[config.mk]
export PLATFORM = ihp-sg13g2
export DESIGN_NAME = ysyx_22051013_trap_ctrl
export DESIGN_NICKNAME = d
export VERILOG_FILES = /design/src/rtl/ysyx_22051013_trap_pkg.sv /design/src/rtl/ysyx_22051013_csr_alu.sv /design/src/rtl/ysyx_22051013_trap_ctrl.sv
export SDC_FILE = /design/constraint.sdc
export NUM_CORES = 1
export LEC_CHECK = 0
export BUFFER_PORTS_ARGS = -buffer_cell sg13g2_buf_1
export CAP_MARGIN = 20
export CORE_ASPECT_RATIO = 0.5
export CORE_UTILIZATION = 40
export CTS_CLUSTER_DIAMETER = 40
export DETAILED_ROUTE_END_ITERATION = 10
export HOLD_SLACK_MARGIN = 0.03
export MAX_ROUTING_LAYER = Metal4
export PLACE_DENSITY = 0.78
export SYNTH_ARGS = -nofsm -noshare
export SYNTH_HDL_FRONTEND = slang
export SYNTH_SLANG_ARGS = --single-unit
[constraint.sdc]
create_clock -name clk -period 5.3 [get_ports clk]
set_clock_uncertainty 0.1 [all_clocks]
set_input_delay 0.265 -clock clk [delete_from_list [all_inputs] [get_ports clk]]
set_output_delay 0.265 -clock clk [all_outputs]
set_load 0.005 [all_outputs]
[src/rtl/ysyx_22051013_trap_pkg.sv]
// ---------------------------------------------------------------------------
// ysyx_22051013_trap_pkg
// Shared definitions for the machine-mode trap/CSR sequencer:
//   - sequencer state enum
//   - csr_ctl one-hot command encodings {wr, rd, ecall, mret}
//   - CSR instruction op encodings
//   - machine-mode CSR numbers used by the sequencer
//   - mcause constants
// No ports (package only).
// ---------------------------------------------------------------------------
package ysyx_22051013_trap_pkg;

  typedef enum logic [2:0] {
    S_IDLE   = 3'd0,
    S_CSR_RD = 3'd1,
    S_CSR_WR = 3'd2,
    S_TRAP   = 3'd3,
    S_RET    = 3'd4,
    S_REDIR  = 3'd5
  } trap_state_e;

  // csr_ctl bit order is {wr, rd, ecall, mret}; never more than one set.
  localparam logic [3:0] CTL_NONE  = 4'b0000;
  localparam logic [3:0] CTL_WR    = 4'b1000;
  localparam logic [3:0] CTL_RD    = 4'b0100;
  localparam logic [3:0] CTL_ECALL = 4'b0010;
  localparam logic [3:0] CTL_MRET  = 4'b0001;

  localparam logic [1:0] OP_RW = 2'b01;
  localparam logic [1:0] OP_RS = 2'b10;
  localparam logic [1:0] OP_RC = 2'b11;

  localparam logic [11:0] CSR_MSTATUS = 12'h300;
  localparam logic [11:0] CSR_MTVEC   = 12'h305;
  localparam logic [11:0] CSR_MEPC    = 12'h341;
  localparam logic [11:0] CSR_MCAUSE  = 12'h342;

  localparam logic [63:0] MCAUSE_ECALL_M = 64'd11;
  localparam logic [63:0] MCAUSE_M_TIMER = 64'h8000_0000_0000_0007;

endpackage

[src/rtl/ysyx_22051013_csr_alu.sv]
// ---------------------------------------------------------------------------
// ysyx_22051013_csr_alu
// Combinational write-value generator for Zicsr read-modify-write ops.
// Ports:
//   i_op    [1:0]      01 csrrw, 10 csrrs, 11 csrrc
//   i_old   [XLEN-1:0] current CSR value
//   i_src   [XLEN-1:0] rs1 or zimm operand
//   o_wdata [XLEN-1:0] new CSR value
// ---------------------------------------------------------------------------
module ysyx_22051013_csr_alu
  import ysyx_22051013_trap_pkg::*;
#(
  parameter int XLEN = 64
) (
  input  logic [1:0]      i_op,
  input  logic [XLEN-1:0] i_old,
  input  logic [XLEN-1:0] i_src,
  output logic [XLEN-1:0] o_wdata
);

  always_comb begin
    o_wdata = i_old;
    case (i_op)
      OP_RW:   o_wdata = i_src;
      OP_RS:   o_wdata = i_old | i_src;
      OP_RC:   o_wdata = i_old & ~i_src;
      // 2'b00 is not a legal op; leave the CSR unchanged.
      default: o_wdata = i_old;
    endcase
  end

endmodule

[src/rtl/ysyx_22051013_trap_ctrl.sv]
// ---------------------------------------------------------------------------
// ysyx_22051013_trap_ctrl
// Sequencing master for the machine-mode CSR file. Takes ECALL / MRET / CSR
// instruction requests from execute, drives the CSR file command port over a
// fixed multi-cycle sequence, returns the old CSR value for rd or a PC
// redirect (which doubles as flush), and stalls IF/ID while busy.
//
// Optional feature macro: YSYX_22051013_TRAP_IRQ_EN
//   defined   : a pending, enabled timer interrupt preempts a request seen in
//               IDLE (request not consumed; it replays after the redirect).
//   undefined : i_mtip / i_irq_enable are ignored.
//
// Ports:
//   clk, rst              clock, asynchronous active-high reset
//   i_req_valid/o_req_ready   request handshake (ready only in IDLE)
//   i_req_ecall/_mret/_csr    request kind (priority ecall > mret > csr)
//   i_req_csr_op [1:0]    01 rw, 10 rs, 11 rc
//   i_req_csr_nowr        skip the write phase
//   i_req_csr_addr [11:0] CSR number
//   i_req_src, i_req_pc   operand and instruction PC
//   o_csr_ctl [3:0]       {wr, rd, ecall, mret} command to CSR file
//   o_csr_addr, o_write_csr_data, o_mcause_value   command payload
//   i_read_csr_data       combinational read data from CSR file
//   o_stall               high whenever not IDLE
//   o_done, o_rd_wen, o_rd_wdata   completion / rd writeback
//   o_redirect_valid, o_redirect_pc   PC redirect + flush
//   i_mtip, i_irq_enable  timer pending / enabled
//
// State table:
//   S_IDLE   | ready for a request; csr_ctl = 0
//   S_CSR_RD | read phase of a CSR instruction, capture old value
//   S_CSR_WR | write phase of a CSR instruction, rd writeback
//   S_TRAP   | write mepc/mcause, CSR file presents mtvec
//   S_RET    | mret command, CSR file presents mepc
//   S_REDIR  | redirect pulse to the captured target
// ---------------------------------------------------------------------------
module ysyx_22051013_trap_ctrl
  import ysyx_22051013_trap_pkg::*;
#(
  parameter int              XLEN        = 64,
  parameter logic [XLEN-1:0] ECALL_CAUSE = XLEN'(MCAUSE_ECALL_M)
) (
  input  logic            clk,
  input  logic            rst,
  input  logic            i_req_valid,
  output logic            o_req_ready,
  input  logic            i_req_ecall,
  input  logic            i_req_mret,
  input  logic            i_req_csr,
  input  logic [1:0]      i_req_csr_op,
  input  logic            i_req_csr_nowr,
  input  logic [11:0]     i_req_csr_addr,
  input  logic [XLEN-1:0] i_req_src,
  input  logic [XLEN-1:0] i_req_pc,
  output logic [3:0]      o_csr_ctl,
  output logic [11:0]     o_csr_addr,
  output logic [XLEN-1:0] o_write_csr_data,
  output logic [XLEN-1:0] o_mcause_value,
  input  logic [XLEN-1:0] i_read_csr_data,
  output logic            o_stall,
  output logic            o_done,
  output logic [XLEN-1:0] o_rd_wdata,
  output logic            o_rd_wen,
  output logic            o_redirect_valid,
  output logic [XLEN-1:0] o_redirect_pc,
  input  logic            i_mtip,
  input  logic            i_irq_enable
);

  trap_state_e     r_state;
  trap_state_e     w_next;
  logic [XLEN-1:0] r_pc;
  logic [XLEN-1:0] r_src;
  logic [XLEN-1:0] r_old;
  logic [XLEN-1:0] r_target;
  logic [11:0]     r_addr;
  logic [1:0]      r_op;
  logic            r_nowr;
  logic            r_irq;
  logic            w_irq_take;
  logic            w_accept;
  logic [XLEN-1:0] w_alu_wdata;

`ifdef YSYX_22051013_TRAP_IRQ_EN
  // Only sampled in IDLE, so an interrupt raised mid-sequence waits for IDLE.
  assign w_irq_take = i_mtip & i_irq_enable & i_req_valid;
`else
  // Pins kept for a uniform interface; the interrupt path is compiled out.
  assign w_irq_take = 1'b0 & i_mtip & i_irq_enable;
`endif

  assign w_accept = i_req_valid & ~w_irq_take &
                    (i_req_ecall | i_req_mret | i_req_csr);

  assign o_stall  = (r_state != S_IDLE);

  ysyx_22051013_csr_alu #(
    .XLEN (XLEN)
  ) u_csr_alu (
    .i_op    (r_op),
    .i_old   (r_old),
    .i_src   (r_src),
    .o_wdata (w_alu_wdata)
  );

  always_ff @(posedge clk or posedge rst) begin
    if (rst) begin
      r_state  <= S_IDLE;
      r_pc     <= '0;
      r_src    <= '0;
      r_old    <= '0;
      r_target <= '0;
      r_addr   <= '0;
      r_op     <= '0;
      r_nowr   <= 1'b0;
      r_irq    <= 1'b0;
    end else begin
      r_state <= w_next;
      case (r_state)
        S_IDLE: begin
          if (w_irq_take) begin
            r_pc  <= i_req_pc;
            r_irq <= 1'b1;
          end else if (w_accept) begin
            r_pc   <= i_req_pc;
            r_src  <= i_req_src;
            r_addr <= i_req_csr_addr;
            r_op   <= i_req_csr_op;
            r_nowr <= i_req_csr_nowr;
            r_irq  <= 1'b0;
          end
        end
        S_CSR_RD: r_old    <= i_read_csr_data;
        // Direct mode only: the low two bits of mtvec are the mode field.
        S_TRAP:   r_target <= {i_read_csr_data[XLEN-1:2], 2'b00};
        S_RET:    r_target <= i_read_csr_data;
        default: ;
      endcase
    end
  end

  always_comb begin
    w_next           = r_state;
    o_req_ready      = 1'b0;
    o_csr_ctl        = CTL_NONE;
    o_csr_addr       = '0;
    o_write_csr_data = '0;
    o_mcause_value   = '0;
    o_done           = 1'b0;
    o_rd_wen         = 1'b0;
    o_rd_wdata       = '0;
    o_redirect_valid = 1'b0;
    o_redirect_pc    = '0;
    case (r_state)
      S_IDLE: begin
        o_req_ready = 1'b1;
        if (w_irq_take)                   w_next = S_TRAP;
        else if (i_req_valid & i_req_ecall) w_next = S_TRAP;
        else if (i_req_valid & i_req_mret)  w_next = S_RET;
        else if (i_req_valid & i_req_csr)   w_next = S_CSR_RD;
      end
      S_CSR_RD: begin
        o_csr_ctl  = CTL_RD;
        o_csr_addr = r_addr;
        if (r_nowr) begin
          // Read-only form finishes here; the read data is already the old value.
          o_done     = 1'b1;
          o_rd_wen   = 1'b1;
          o_rd_wdata = i_read_csr_data;
          w_next     = S_IDLE;
        end else begin
          w_next = S_CSR_WR;
        end
      end
      S_CSR_WR: begin
        o_csr_ctl        = CTL_WR;
        o_csr_addr       = r_addr;
        o_write_csr_data = w_alu_wdata;
        o_done           = 1'b1;
        o_rd_wen         = 1'b1;
        o_rd_wdata       = r_old;
        w_next           = S_IDLE;
      end
      S_TRAP: begin
        o_csr_ctl        = CTL_ECALL;
        o_csr_addr       = CSR_MTVEC;
        o_write_csr_data = r_pc;
        o_mcause_value   = r_irq ? XLEN'(MCAUSE_M_TIMER) : ECALL_CAUSE;
        w_next           = S_REDIR;
      end
      S_RET: begin
        o_csr_ctl  = CTL_MRET;
        o_csr_addr = CSR_MEPC;
        w_next     = S_REDIR;
      end
      S_REDIR: begin
        o_redirect_valid = 1'b1;
        o_redirect_pc    = r_target;
        // An interrupt did not consume the request, so it must not complete it.
        o_done           = ~r_irq;
        w_next           = S_IDLE;
      end
      default: w_next = S_IDLE;
    endcase
  end

endmodule

==> results of run 1 <==
power groups by stage:
stage / combinational [mW] / clock, mW / sequential [mW]
finish: 2.77 / 2.45 / 4.72
CTS: 2.77 / 2.45 / 4.72
global placement: 2.69 / 0 / 4.70
floorplan: 2.13 / 0 / 4.60
detailed placement: 2.73 / 0 / 4.73
global route: 3.00 / 2.54 / 4.80
Yosys cell counts (all sizes together):
library cell,number
or3,1
nand2b,4
o21ai,130
a22oi,63
tielo,1
a21oi,4
nand2,68
a21o,68
and2,137
nor2b,4
xnor2,1
xor2,1
nor3,5
dfrbpq,274
mux2,269
buf,159
nand3b,1
nor2,8
nand3,5
inv,9
or2,2
metrics by stage:
step                      area, um^2  std cells  worst slack [ps]
after floorplan                25400       1274               102
after global placement         27900       1704              2830
after detailed placement       27900       1704              2760
after CTS                      30800       1786              2610
after global routing           30800       1786              2410
final                          30800       1786              2650
area by class of cell:
cell class,instances,area [um^2],share of cell area (%)
flip-flops and latches,274,13400,43.5
repair buffers,589,4270,13.9
multi-input cells,771,9690,31.4
tie cells,61,443,1.44
clock inverters,19,147,0.477
clock buffers,63,2790,9.06
inverters,9,54.4,0.177
registers in the layout (all words and copies together) (netlist names):
signal / cells
r_old: 64
r_pc: 64
r_src: 64
r_target: 64
r_addr: 12
r_state: 3
r_op: 2
r_nowr: 1
worst register-to-register path, stage by stage (launching register included):
cell      delay [ps]
dfrbpq_1         250
nand2b_1         130
nor2_1           130
nor2b_1          340
buf_1            240
buf_1            230
buf_1            250
buf_1            260
buf_1            260
mux2_1           210
metal layers:
layer	up-vias	part of all wire [%]	track usage [%]
Metal1	5462	-	-
Metal3	493	32	10.7
Metal4	0	6.8	0.666
Metal5	-	0	-
Metal2	5403	62	28.0
how the worst max path moves through the flow:
stage | to | depth (start not counted)
6_report | o_write_csr_data[25] | 8
5_1_grt | o_rd_wdata[22] | 9
4_1_cts | o_rd_wdata[18] | 9
3_5_place_dp | r_target[54]$_DFFE_PP0P_ | 9
3_3_place_gp | r_target[50]$_DFFE_PP0P_ | 9
2_1_floorplan | r_addr[0]$_DFFE_PP0P_ | 1
cell families after synthesis:
family | after synthesis
XOR/XNOR | 2
flip-flops | 274
AND/OR/NAND/NOR | 235
multiplexers | 269
buffers and inverters | 168
AO/OA/AOI/OAI | 265
other | 1
==> out/results.ini, run 1 <==
[critical_path]
r2r_slack_ps = 2780
critPathCaptureType = output port
crit_chain = xor2_1, buf_1, buf_1, buf_1, buf_1, a22oi_1, o21ai_1, buf_1
worst-path-max-fanout = 8
path_buf_inv = 5
crit_start = r_op[0]$_DFFE_PP0P_
critPathRequiredTime_ps = 4930
r2r-end = r_target[47]$_DFFE_PP0P_
critPathKind = reg2out
cp_common_cell = buf_1
cpPeakStageDelay_ps = 380
crit_arrival_ps = 2280
rr_worst_depth = 9
slowest_stage = xor2_1
r2r_start = r_state[2]$_DFFE_PP0P_
start_kind = register
path_delay_family = buffers and inverters

[hold_path]
holdCritPathClass = in2reg
min-delay-start = i_req_pc[42]
hold_path_end = r_pc[42]$_DFFE_PP0P_
whs_path_depth = 2

[run_status]
status = finished, final reports clean

[floorplan]
start_util_pct = 40.7
die_h_um = 212
core_area_um2 = 61300
dieArea_um2 = 82200
taps = 0
rows = 46
io_pins = 492
floorplan.die.width_um = 388

[cts]
cts_hold_buffers = 0
cts_resized = 0
clock_latency_ps = 270
postCtsSetupBuffers = 0
clock-sinks = 274
clock_path_buffers = 3
cts_buffers = 52
cts_root_buf = buf_16
clkTransAtPathRegs_ps = 20
htreeDepth = 3
cts_tree = built

[timing]
setup_violations = 0
fmax_mhz = 378
fin_crit_sh_pct = 49.9
whs_ps = 84.8
final_hold_viol_count = 0
fin_tns_setup_ps = 0
rsz0062_at_grt = no
timing.final.crit_period_ps = 2650
drv_slew = 0
slew_headroom_pct = 81.7
tightest_slew_ps = 459
drv_fanout = 0

[final_layout]
syn2layout_area_growth_pct = 23.4
final_core_util_pct = 50.3
final_common_cell = buf_1
final_nets = 1973
num_antenna_cells = 0
nFillCells = 3310
drive_gt1_share_pct = 4.48
final_cell_mix = buf_1 (589), dfrbpq_1 (274), mux2_1 (269)

[routing]
drt_wl_total_um = 62600
vias_per_cell = 6.36
wl_per_cell_um = 35.0
wl_metal4_um = 4250
via_count = 11400
drt-initial-drc-count = 745
metal2Wirelength_um = 38500
dr.pass1.iters = 5
antenna_left = 0
drc = 0
wl_metal3_um = 19800

[yosys]
avgSynthCellArea_um2 = 20.6
synth-xor-area-share_pct = 0.116
synth_simple_gate_area_share_pct = 8.09
synth_area_um2 = 25000
ys_ff_latch = 274
ys_top_cells_by_area = dfrbpq_1 (54%), mux2_1 (20%), and2_1 (5.0%), o21ai_1 (4.7%), a21o_1 (3.5%)
yosysWarnings = 1
yosys.cell_types.count = 29
synth_comb_area_leader = multiplexers
synth_top_cell_by_area = dfrbpq_1
netlist_instances = 1214
yosysSeqAreaShare_pct = 53.7
synth_top_area_share_pct = 53.7
synth_compound_gate_area_share_pct = 11.1
synth_mux_area_share_pct = 19.5

[pwr]
irDropWorstVdd_v = 0.00411
clockPowerShare_pct = 24.6
power_switching_mw = 2.54
combPwrFrac_pct = 27.9
p_per_area_nw_per_um2 = 322
seqPwrFrac_pct = 47.5
finalPower_mw = 9.93
internal-power_mw = 7.39
p_leak_nw = 2150
switching_share_pct = 25.6

[global_routing]
grt_max_degree = 9
globalRouteOverflowTotal = 0
grt_pass1_vias = 11000
grt_pass1_wl_um = 89000
grt.total_usage_pct = 12.9
antenna_found_initial = 0

[placed_design]
io_buffers = 428
dp_hpwl_um = 50500
gp_congestion = 0.631

[run]
cap_violations = 0

Power figures use the tool's default switching activity.
==> run 2, diff against run 1 <==
ABC_AREA = 1   (was default)
PLACE_DENSITY = 0.75   (was 0.78)
clock period = 2.5 ns   (was 5.3 ns; I/O delays follow)
==> run 2 against run 1 <==
  * Synthesized area up 7.1%
  * Setup slack worse by 2500 ps
  * Critical endpoint is now o_rd_wdata[38]
  * Final area up 20%
  * Highest routed layer unchanged
  * Utilization up 5.6 points
  * Critical path type unchanged
==> out/results.ini, run 2 <==
[run_status]
status = finished, final reports clean

[timing]
drv_slew = 0  ; unchanged
drv_fanout = 0  ; unchanged
slew_headroom_pct = 73.0  ; -8.7 points
final_hold_viol_count = 0  ; unchanged
whs_ps = 118  ; +32.9 ps
fmax_mhz = 434
setup_violations = 0  ; unchanged
fin_crit_sh_pct = 92.2
fin_tns_setup_ps = 0  ; unchanged
worst_slack_ps = 195  ; -2460 ps
tightest_slew_ps = 677  ; +218 ps
timing.final.crit_period_ps = 2310
rsz0062_at_grt = no

[final_layout]
final_common_cell = nand2_1
layout.cells.non_filler = 2826  ; +58%
final_area_um2 = 37000  ; +20%
final_cell_mix = nand2_1 (854), buf_1 (657), dfrbpq_1 (274)
final_core_util_pct = 55.8  ; +5.6 points
syn2layout_area_growth_pct = 38.3
drive_gt1_share_pct = 3.93  ; -0.55 points
num_antenna_cells = 0  ; unchanged
final_nets = 3006  ; +52%

[yosys]
synth_area_um2 = 26800  ; +7.1%
yosys.cell_types.count = 19  ; -34%
synth_most_common_cell = nand2_1
yosysWarnings = 1  ; unchanged
ys_ff_latch = 274  ; unchanged
avgSynthCellArea_um2 = 13.5  ; -34%
synth_top_cell_by_area = dfrbpq_1
netlist_instances = 1982  ; +63%
synth_flop_cell = dfrbpq_1
yosysSeqAreaShare_pct = 50.2  ; -3.6 points
ys_top_cells_by_area = dfrbpq_1 (50%), nand2_1 (23%), nand3_1 (7.1%), o21ai_1 (6.2%), buf_2 (3.0%)
synth_top_area_share_pct = 50.2  ; -3.6 points
synthTopCellsByCount = nand2_1 (854), dfrbpq_1 (274), nand3_1 (210)

[routing]
vias_per_cell = 6.00  ; -5.6%
wl_metal3_um = 26100  ; +32%
wl_metal4_um = 10300  ; +140%
drt_wl_total_um = 80400  ; +29%
metal2Wirelength_um = 44000  ; +14%
via_count = 17000  ; +49%
drt-initial-drc-count = 1408  ; +89%
antenna_left = 0  ; unchanged
drc = 0  ; unchanged
dr.pass1.iters = 5  ; unchanged
wl_per_cell_um = 28.4  ; -19%

[cts]
clock_latency_ps = 270  ; about the same
cts_root_buf = buf_16
cts_resized = 0  ; unchanged
htreeDepth = 3  ; unchanged
clock-sinks = 274  ; unchanged
cts_tree = built
cts_buffers = 57  ; +9.6%
clock_path_buffers = 3  ; unchanged
clkTransAtPathRegs_ps = 20  ; about the same

[critical_path]
critPathCaptureType = output port
r2r_slack_ps = 730  ; -2050 ps
critPathKind = reg2out
r2r-end = r_src[39]$_DFFE_PP0P_
critPathRequiredTime_ps = 2280  ; -2650 ps
worst-path-max-fanout = 8  ; unchanged
r2r_start = r_state[2]$_DFFE_PP0P_
cpPeakStageDelay_ps = 530  ; +150 ps
start_kind = register
crit_chain = inv_1, nor3_1, inv_4, buf_1, buf_2, buf_1, o21ai_1, buf_1
cp_common_cell = buf_1
slowest_stage = nor3_1
crit_arrival_ps = 2080  ; -200 ps
rr_worst_depth = 7  ; -2

[global_routing]
globalRouteOverflowTotal = 0  ; unchanged
grt.total_usage_pct = 16.0  ; +3.1 points
grt_max_degree = 9  ; unchanged
grt_pass1_wl_um = 119000  ; +34%
grt_pass1_vias = 15900  ; +45%
antenna_found_initial = 0  ; unchanged

[placed_design]
dp_hpwl_um = 59000  ; +17%
io_buffers = 428  ; unchanged
gp_congestion = 0.636  ; +0.84%
dp.cells = 2520  ; +48%
dpl_cell_area_um2 = 30300  ; +8.7%
place_ws_ps = 522  ; -2240 ps

[floorplan]
floorplan.die.width_um = 401  ; +3.2%
die_h_um = 218  ; +2.9%
taps = 0  ; unchanged
core_area_um2 = 66300  ; +8.0%
rows = 48  ; +4.3%
io_pins = 492  ; unchanged
dieArea_um2 = 87300  ; +6.2%
start_util_pct = 40.4  ; -0.36 points

[pwr]
p_leak_nw = 2120  ; -1.2%
p_per_area_nw_per_um2 = 571  ; +77%
irDropWorstVdd_v = 0.0173  ; +320%
finalPower_mw = 21.1  ; +110%

[hold_path]
holdCritPathClass = in2reg
min-delay-start = i_req_valid
hold_path_end = r_state[0]$_DFFE_PP0P_
whs_path_depth = 4  ; +2

[run]
cap_violations = 0  ; unchanged

run 2: cell count changes in the layout (fill, tap and decap cells not counted), sizes merged, moves of 98 or more:
cell,before,now
nand2,68,854
mux2,269,0
dlygate4sd3,0,212
nand3,5,210
inv,28,168
and2,137,0
buf,652,750
run 2: timing repair:
action	CTS	global route
setup endpoints to repair	0	0
hold buffers	212	0
hold endpoints to repair	274	0
setup buffers	0	0
run 2: final cells by class:
class                      count  area [um^2]
inverter                     146          813
clock inverter                22          152
clock buffer                  72         3070
multi-input combinational   1361        10700
tie                           61          443
timing repair buffer         890         8430
fill                        3515        29300
sequential                   274        13400
run 2: routing by layer:
metal | vias up | track usage [%] | part of all wire (%)
Metal2 | 7913 | 32.9 | 55
Metal5 | - | - | 0
Metal1 | 7942 | - | -
Metal4 | 0 | 2.35 | 13
Metal3 | 1104 | 13.5 | 32
run 2: worst max path at each step:
stage                     slack, ps              startpoint                     to  cells after the start
after CTS                       210  r_state[1]$_DFFE_PP0P_         o_rd_wdata[41]                      8
final                           190  r_state[1]$_DFFE_PP0P_         o_rd_wdata[38]                      8
after floorplan                 870                     rst  r_addr[0]$_DFFE_PP0P_                      1
after global placement          530             i_req_ecall   r_pc[47]$_DFFE_PP0P_                      9
after detailed placement        520             i_req_ecall   r_pc[49]$_DFFE_PP0P_                      9
after global routing             20  r_state[1]$_DFFE_PP0P_         o_rd_wdata[38]                      8
run 2: critical path, delay by kind of cell (launching register included):
family,cells,cell delay (ps)
buf+inv,6,900
compound gates,1,150
simple gates,1,530
flops,1,230
run 2: where the power goes:
part	total (mW)	switching, mW	internal, mW
combinational	5.95	3.82	2.14
sequential	9.54	0.740	8.80
clock	5.65	1.68	3.96
run 2: cell families (layout without fill, tap and decap cells):
group	Yosys count	count (layout)	share of synthesized area (%)
buffers and inverters	346	1130	9.90
flip-flops	274	274	50.2
AO/OA/AOI/OAI	200	200	6.78
XOR/XNOR	1	1	0.0543
AND/OR/NAND/NOR	1160	1160	33.1
other	1	61	0.0271
==> run 3, diff against run 2 <==
SYNTH_HIERARCHICAL = 1   (was default)
==> run 3 against run 2 <==
  * Clock power decreased by 1%
  * Hold slack about the same
  * Synthesized area increased by 0.10%
  * Combinational power about the same
  * Via count decreased by 1.6%
  * Highest routed layer unchanged
==> out/results.ini, run 3 <==
[run_status]
status = finished, final reports clean

[placed_design]
dp.cells = 2523  ; +0.12%
gp_congestion = 0.616  ; -3.1%
io_buffers = 428  ; unchanged
dp_hpwl_um = 57500  ; -2.5%

[critical_path]
start_kind = register
critPathKind = reg2out
critPathRequiredTime_ps = 2280  ; about the same
critPathCapture = o_write_csr_data[52]
r2r-end = r_old[44]$_DFFE_PP0P_
crit_arrival_ps = 1910  ; -170 ps
r2r_slack_ps = 680  ; -50 ps
worst-path-max-fanout = 8  ; unchanged
r2r_start = r_state[0]$_DFFE_PP0P_
rr_worst_depth = 8  ; +1
critPathCaptureType = output port
crit_start = r_op[1]$_DFFE_PP0P_

[pwr]
p_leak_nw = 2130  ; +0.35%
clockPowerShare_pct = 26.4  ; -0.3 points
internal-power_mw = 14.9  ; -0.12%
combPwrFrac_pct = 28.1  ; about the same
switching_share_pct = 29.5  ; -0.052 points
irDropWorstVdd_v = 0.0263  ; +52%
p_per_area_nw_per_um2 = 572  ; about the same
seqPwrFrac_pct = 45.5  ; +0.4 points
power_switching_mw = 6.22  ; -0.37%

[routing]
drt_wl_total_um = 78900  ; -1.9%
drc = 0  ; unchanged
wl_metal4_um = 10100  ; -2.2%
antenna_left = 0  ; unchanged
via_count = 16700  ; -1.6%
dr.pass1.iters = 5  ; unchanged
vias_per_cell = 5.91  ; -1.4%
drt-initial-drc-count = 1371  ; -2.6%
wl_per_cell_um = 28.0  ; -1.7%
metal2Wirelength_um = 43600  ; -0.77%
wl_metal3_um = 25200  ; -3.6%

[timing]
tightest_slew_ps = 443  ; -234 ps
fmax_mhz = 469  ; +8.1%
fin_crit_sh_pct = 85.3  ; -6.9 points
timing.final.crit_period_ps = 2130  ; -172 ps
drv_slew = 0  ; unchanged
rsz0062_at_grt = no
final_hold_viol_count = 0  ; unchanged
setup_violations = 0  ; unchanged
slew_headroom_pct = 82.3  ; +9.3 points
fin_tns_setup_ps = 0  ; unchanged
drv_fanout = 0  ; unchanged

[final_layout]
drive_gt1_share_pct = 3.72  ; -0.21 points
final_common_cell = nand2_1
final_cell_mix = nand2_1 (741), buf_1 (655), dfrbpq_1 (274)
layout.cells.non_filler = 2821  ; -0.18%
final_nets = 3007  ; +0.033%
syn2layout_area_growth_pct = 37.8
nFillCells = 3506  ; -0.26%
num_antenna_cells = 0  ; unchanged

[yosys]
synth_top_area_share_pct = 50.1  ; -0.051 points
yosys.cell_types.count = 19  ; unchanged
synth_flop_cell = dfrbpq_1
ys_ff_latch = 274  ; unchanged
synth_area_um2 = 26800  ; +0.10%
yosysSeqAreaShare_pct = 50.1  ; -0.051 points
yosysWarnings = 4  ; +3
synth_most_common_cell = nand2_1
synth_top_cell_by_area = dfrbpq_1
synthTopCellsByCount = nand2_1 (741), dfrbpq_1 (274), o21ai_1 (262)
avgSynthCellArea_um2 = 13.5  ; -0.20%
netlist_instances = 1988  ; +0.30%
ys_top_cells_by_area = dfrbpq_1 (50%), nand2_1 (20%), o21ai_1 (8.9%), nand3_1 (7.1%), inv_1 (4.3%)

[cts]
htreeDepth = 3  ; unchanged
clkTransAtPathRegs_ps = 30  ; about the same
clock_path_buffers = 3  ; unchanged
clock-sinks = 274  ; unchanged
cts_buffers = 56  ; -1.8%
postCtsSetupBuffers = 0  ; unchanged
cts_tree = built
clock_latency_ps = 270  ; about the same
cts_root_buf = buf_16

[global_routing]
antenna_found_initial = 0  ; unchanged
grt_pass1_vias = 15600  ; -1.4%
grt_pass1_wl_um = 117000  ; -1.9%
globalRouteOverflowTotal = 0  ; unchanged
grt.total_usage_pct = 15.7  ; -0.29 points
grt_max_degree = 9  ; unchanged

[floorplan]
rows = 48  ; unchanged
taps = 0  ; unchanged
start_util_pct = 40.4  ; +0.041 points
dieArea_um2 = 87400  ; about the same
core_area_um2 = 66300  ; unchanged
io_pins = 492  ; unchanged
floorplan.die.width_um = 401  ; about the same
die_h_um = 218  ; about the same

[hold_path]
holdCritPathClass = in2async

[run]
cap_violations = 0  ; unchanged

## run 3: cells by family after synthesis
| logic type | count (synthesis) | share of synthesized area, % |
|---|---|---|
| AOI/OAI and AO/OA | 264 | 8.96 |
| xor gates and xnor gates | 1 | 0.0542 |
| buffers and inverters | 411 | 11.2 |
| DFF | 274 | 50.1 |
| other | 1 | 0.0271 |
| and+or+nand+nor | 1037 | 29.7 |
## run 3: through the flow
step	setup slack, ps	util (%)	hold WS [ps]	total power, mW	cell area, um^2
after CTS	351	55.7	84.8	20.9	36900
after detailed placement	675	45.7	178	15.1	30300
final	367	55.7	117	21.1	36900
after floorplan	867	-	124	13.3	27200
after global placement	717	45.7	173	14.9	30300
after global routing	151	55.7	109	22.2	36900
## run 3: routing by layer
metal	up-vias	track usage [%]	part of all wire, %
Metal1	7940	-	-
Metal4	0	2.43	13
Metal5	-	-	0
Metal2	7657	32.3	55
Metal3	1088	13.2	32
## run 3: repair_timing
item,4_1_cts,5_1_grt
hold buffers,211,0
gates resized for setup,0,0
endpoints found under the hold margin,273,0
## run 3: power by group through the flow
| stage | sequential, mW | clock [mW] | combinational (mW) |
|---|---|---|---|
| after floorplan | 9.37 | 0 | 3.94 |
| after global placement | 9.56 | 0 | 5.37 |
| after global routing | 9.74 | 5.75 | 6.67 |
| after detailed placement | 9.61 | 0 | 5.52 |
| final | 9.61 | 5.57 | 5.93 |
| after CTS | 9.58 | 5.56 | 5.79 |
## run 3: worst max-delay path: stages, from the launching register on
cell and delay, ps:
dfrbpq_1 270, xor2_1 420, buf_2 220, buf_2 140
buf_1 170, nand2_1 80, nand2_1 70, nand2_1 90
o21ai_1 60, buf_1 110
## run 3: worst min path at each step
stage | start | to | slack [ps] | cells past startpoint
CTS | rst | r_target[51]$_DFFE_PP0P_ | 80 | 3
floorplan | i_read_csr_data[21] | r_old[21]$_DFFE_PP0P_ | 120 | 2
detailed placement | r_pc[21]$_DFFE_PP0P_ | r_pc[21]$_DFFE_PP0P_ | 180 | 2
global placement | r_addr[4]$_DFFE_PP0P_ | r_addr[4]$_DFFE_PP0P_ | 170 | 2
finish | rst | r_target[52]$_DFFE_PP0P_ | 120 | 3
global route | rst | r_target[52]$_DFFE_PP0P_ | 110 | 3
## run 3: cell type report
cell class / instances / area [um^2] / share of cell area (%)
tie: 61 / 443 / 1.20
timing repair buffer: 886 / 8390 / 22.7
sequential: 274 / 13400 / 36.4
clock inverter: 17 / 123 / 0.334
inverter: 211 / 1160 / 3.13
clock buffer: 70 / 3020 / 8.19
multi-input combinational: 1302 / 10400 / 28.1
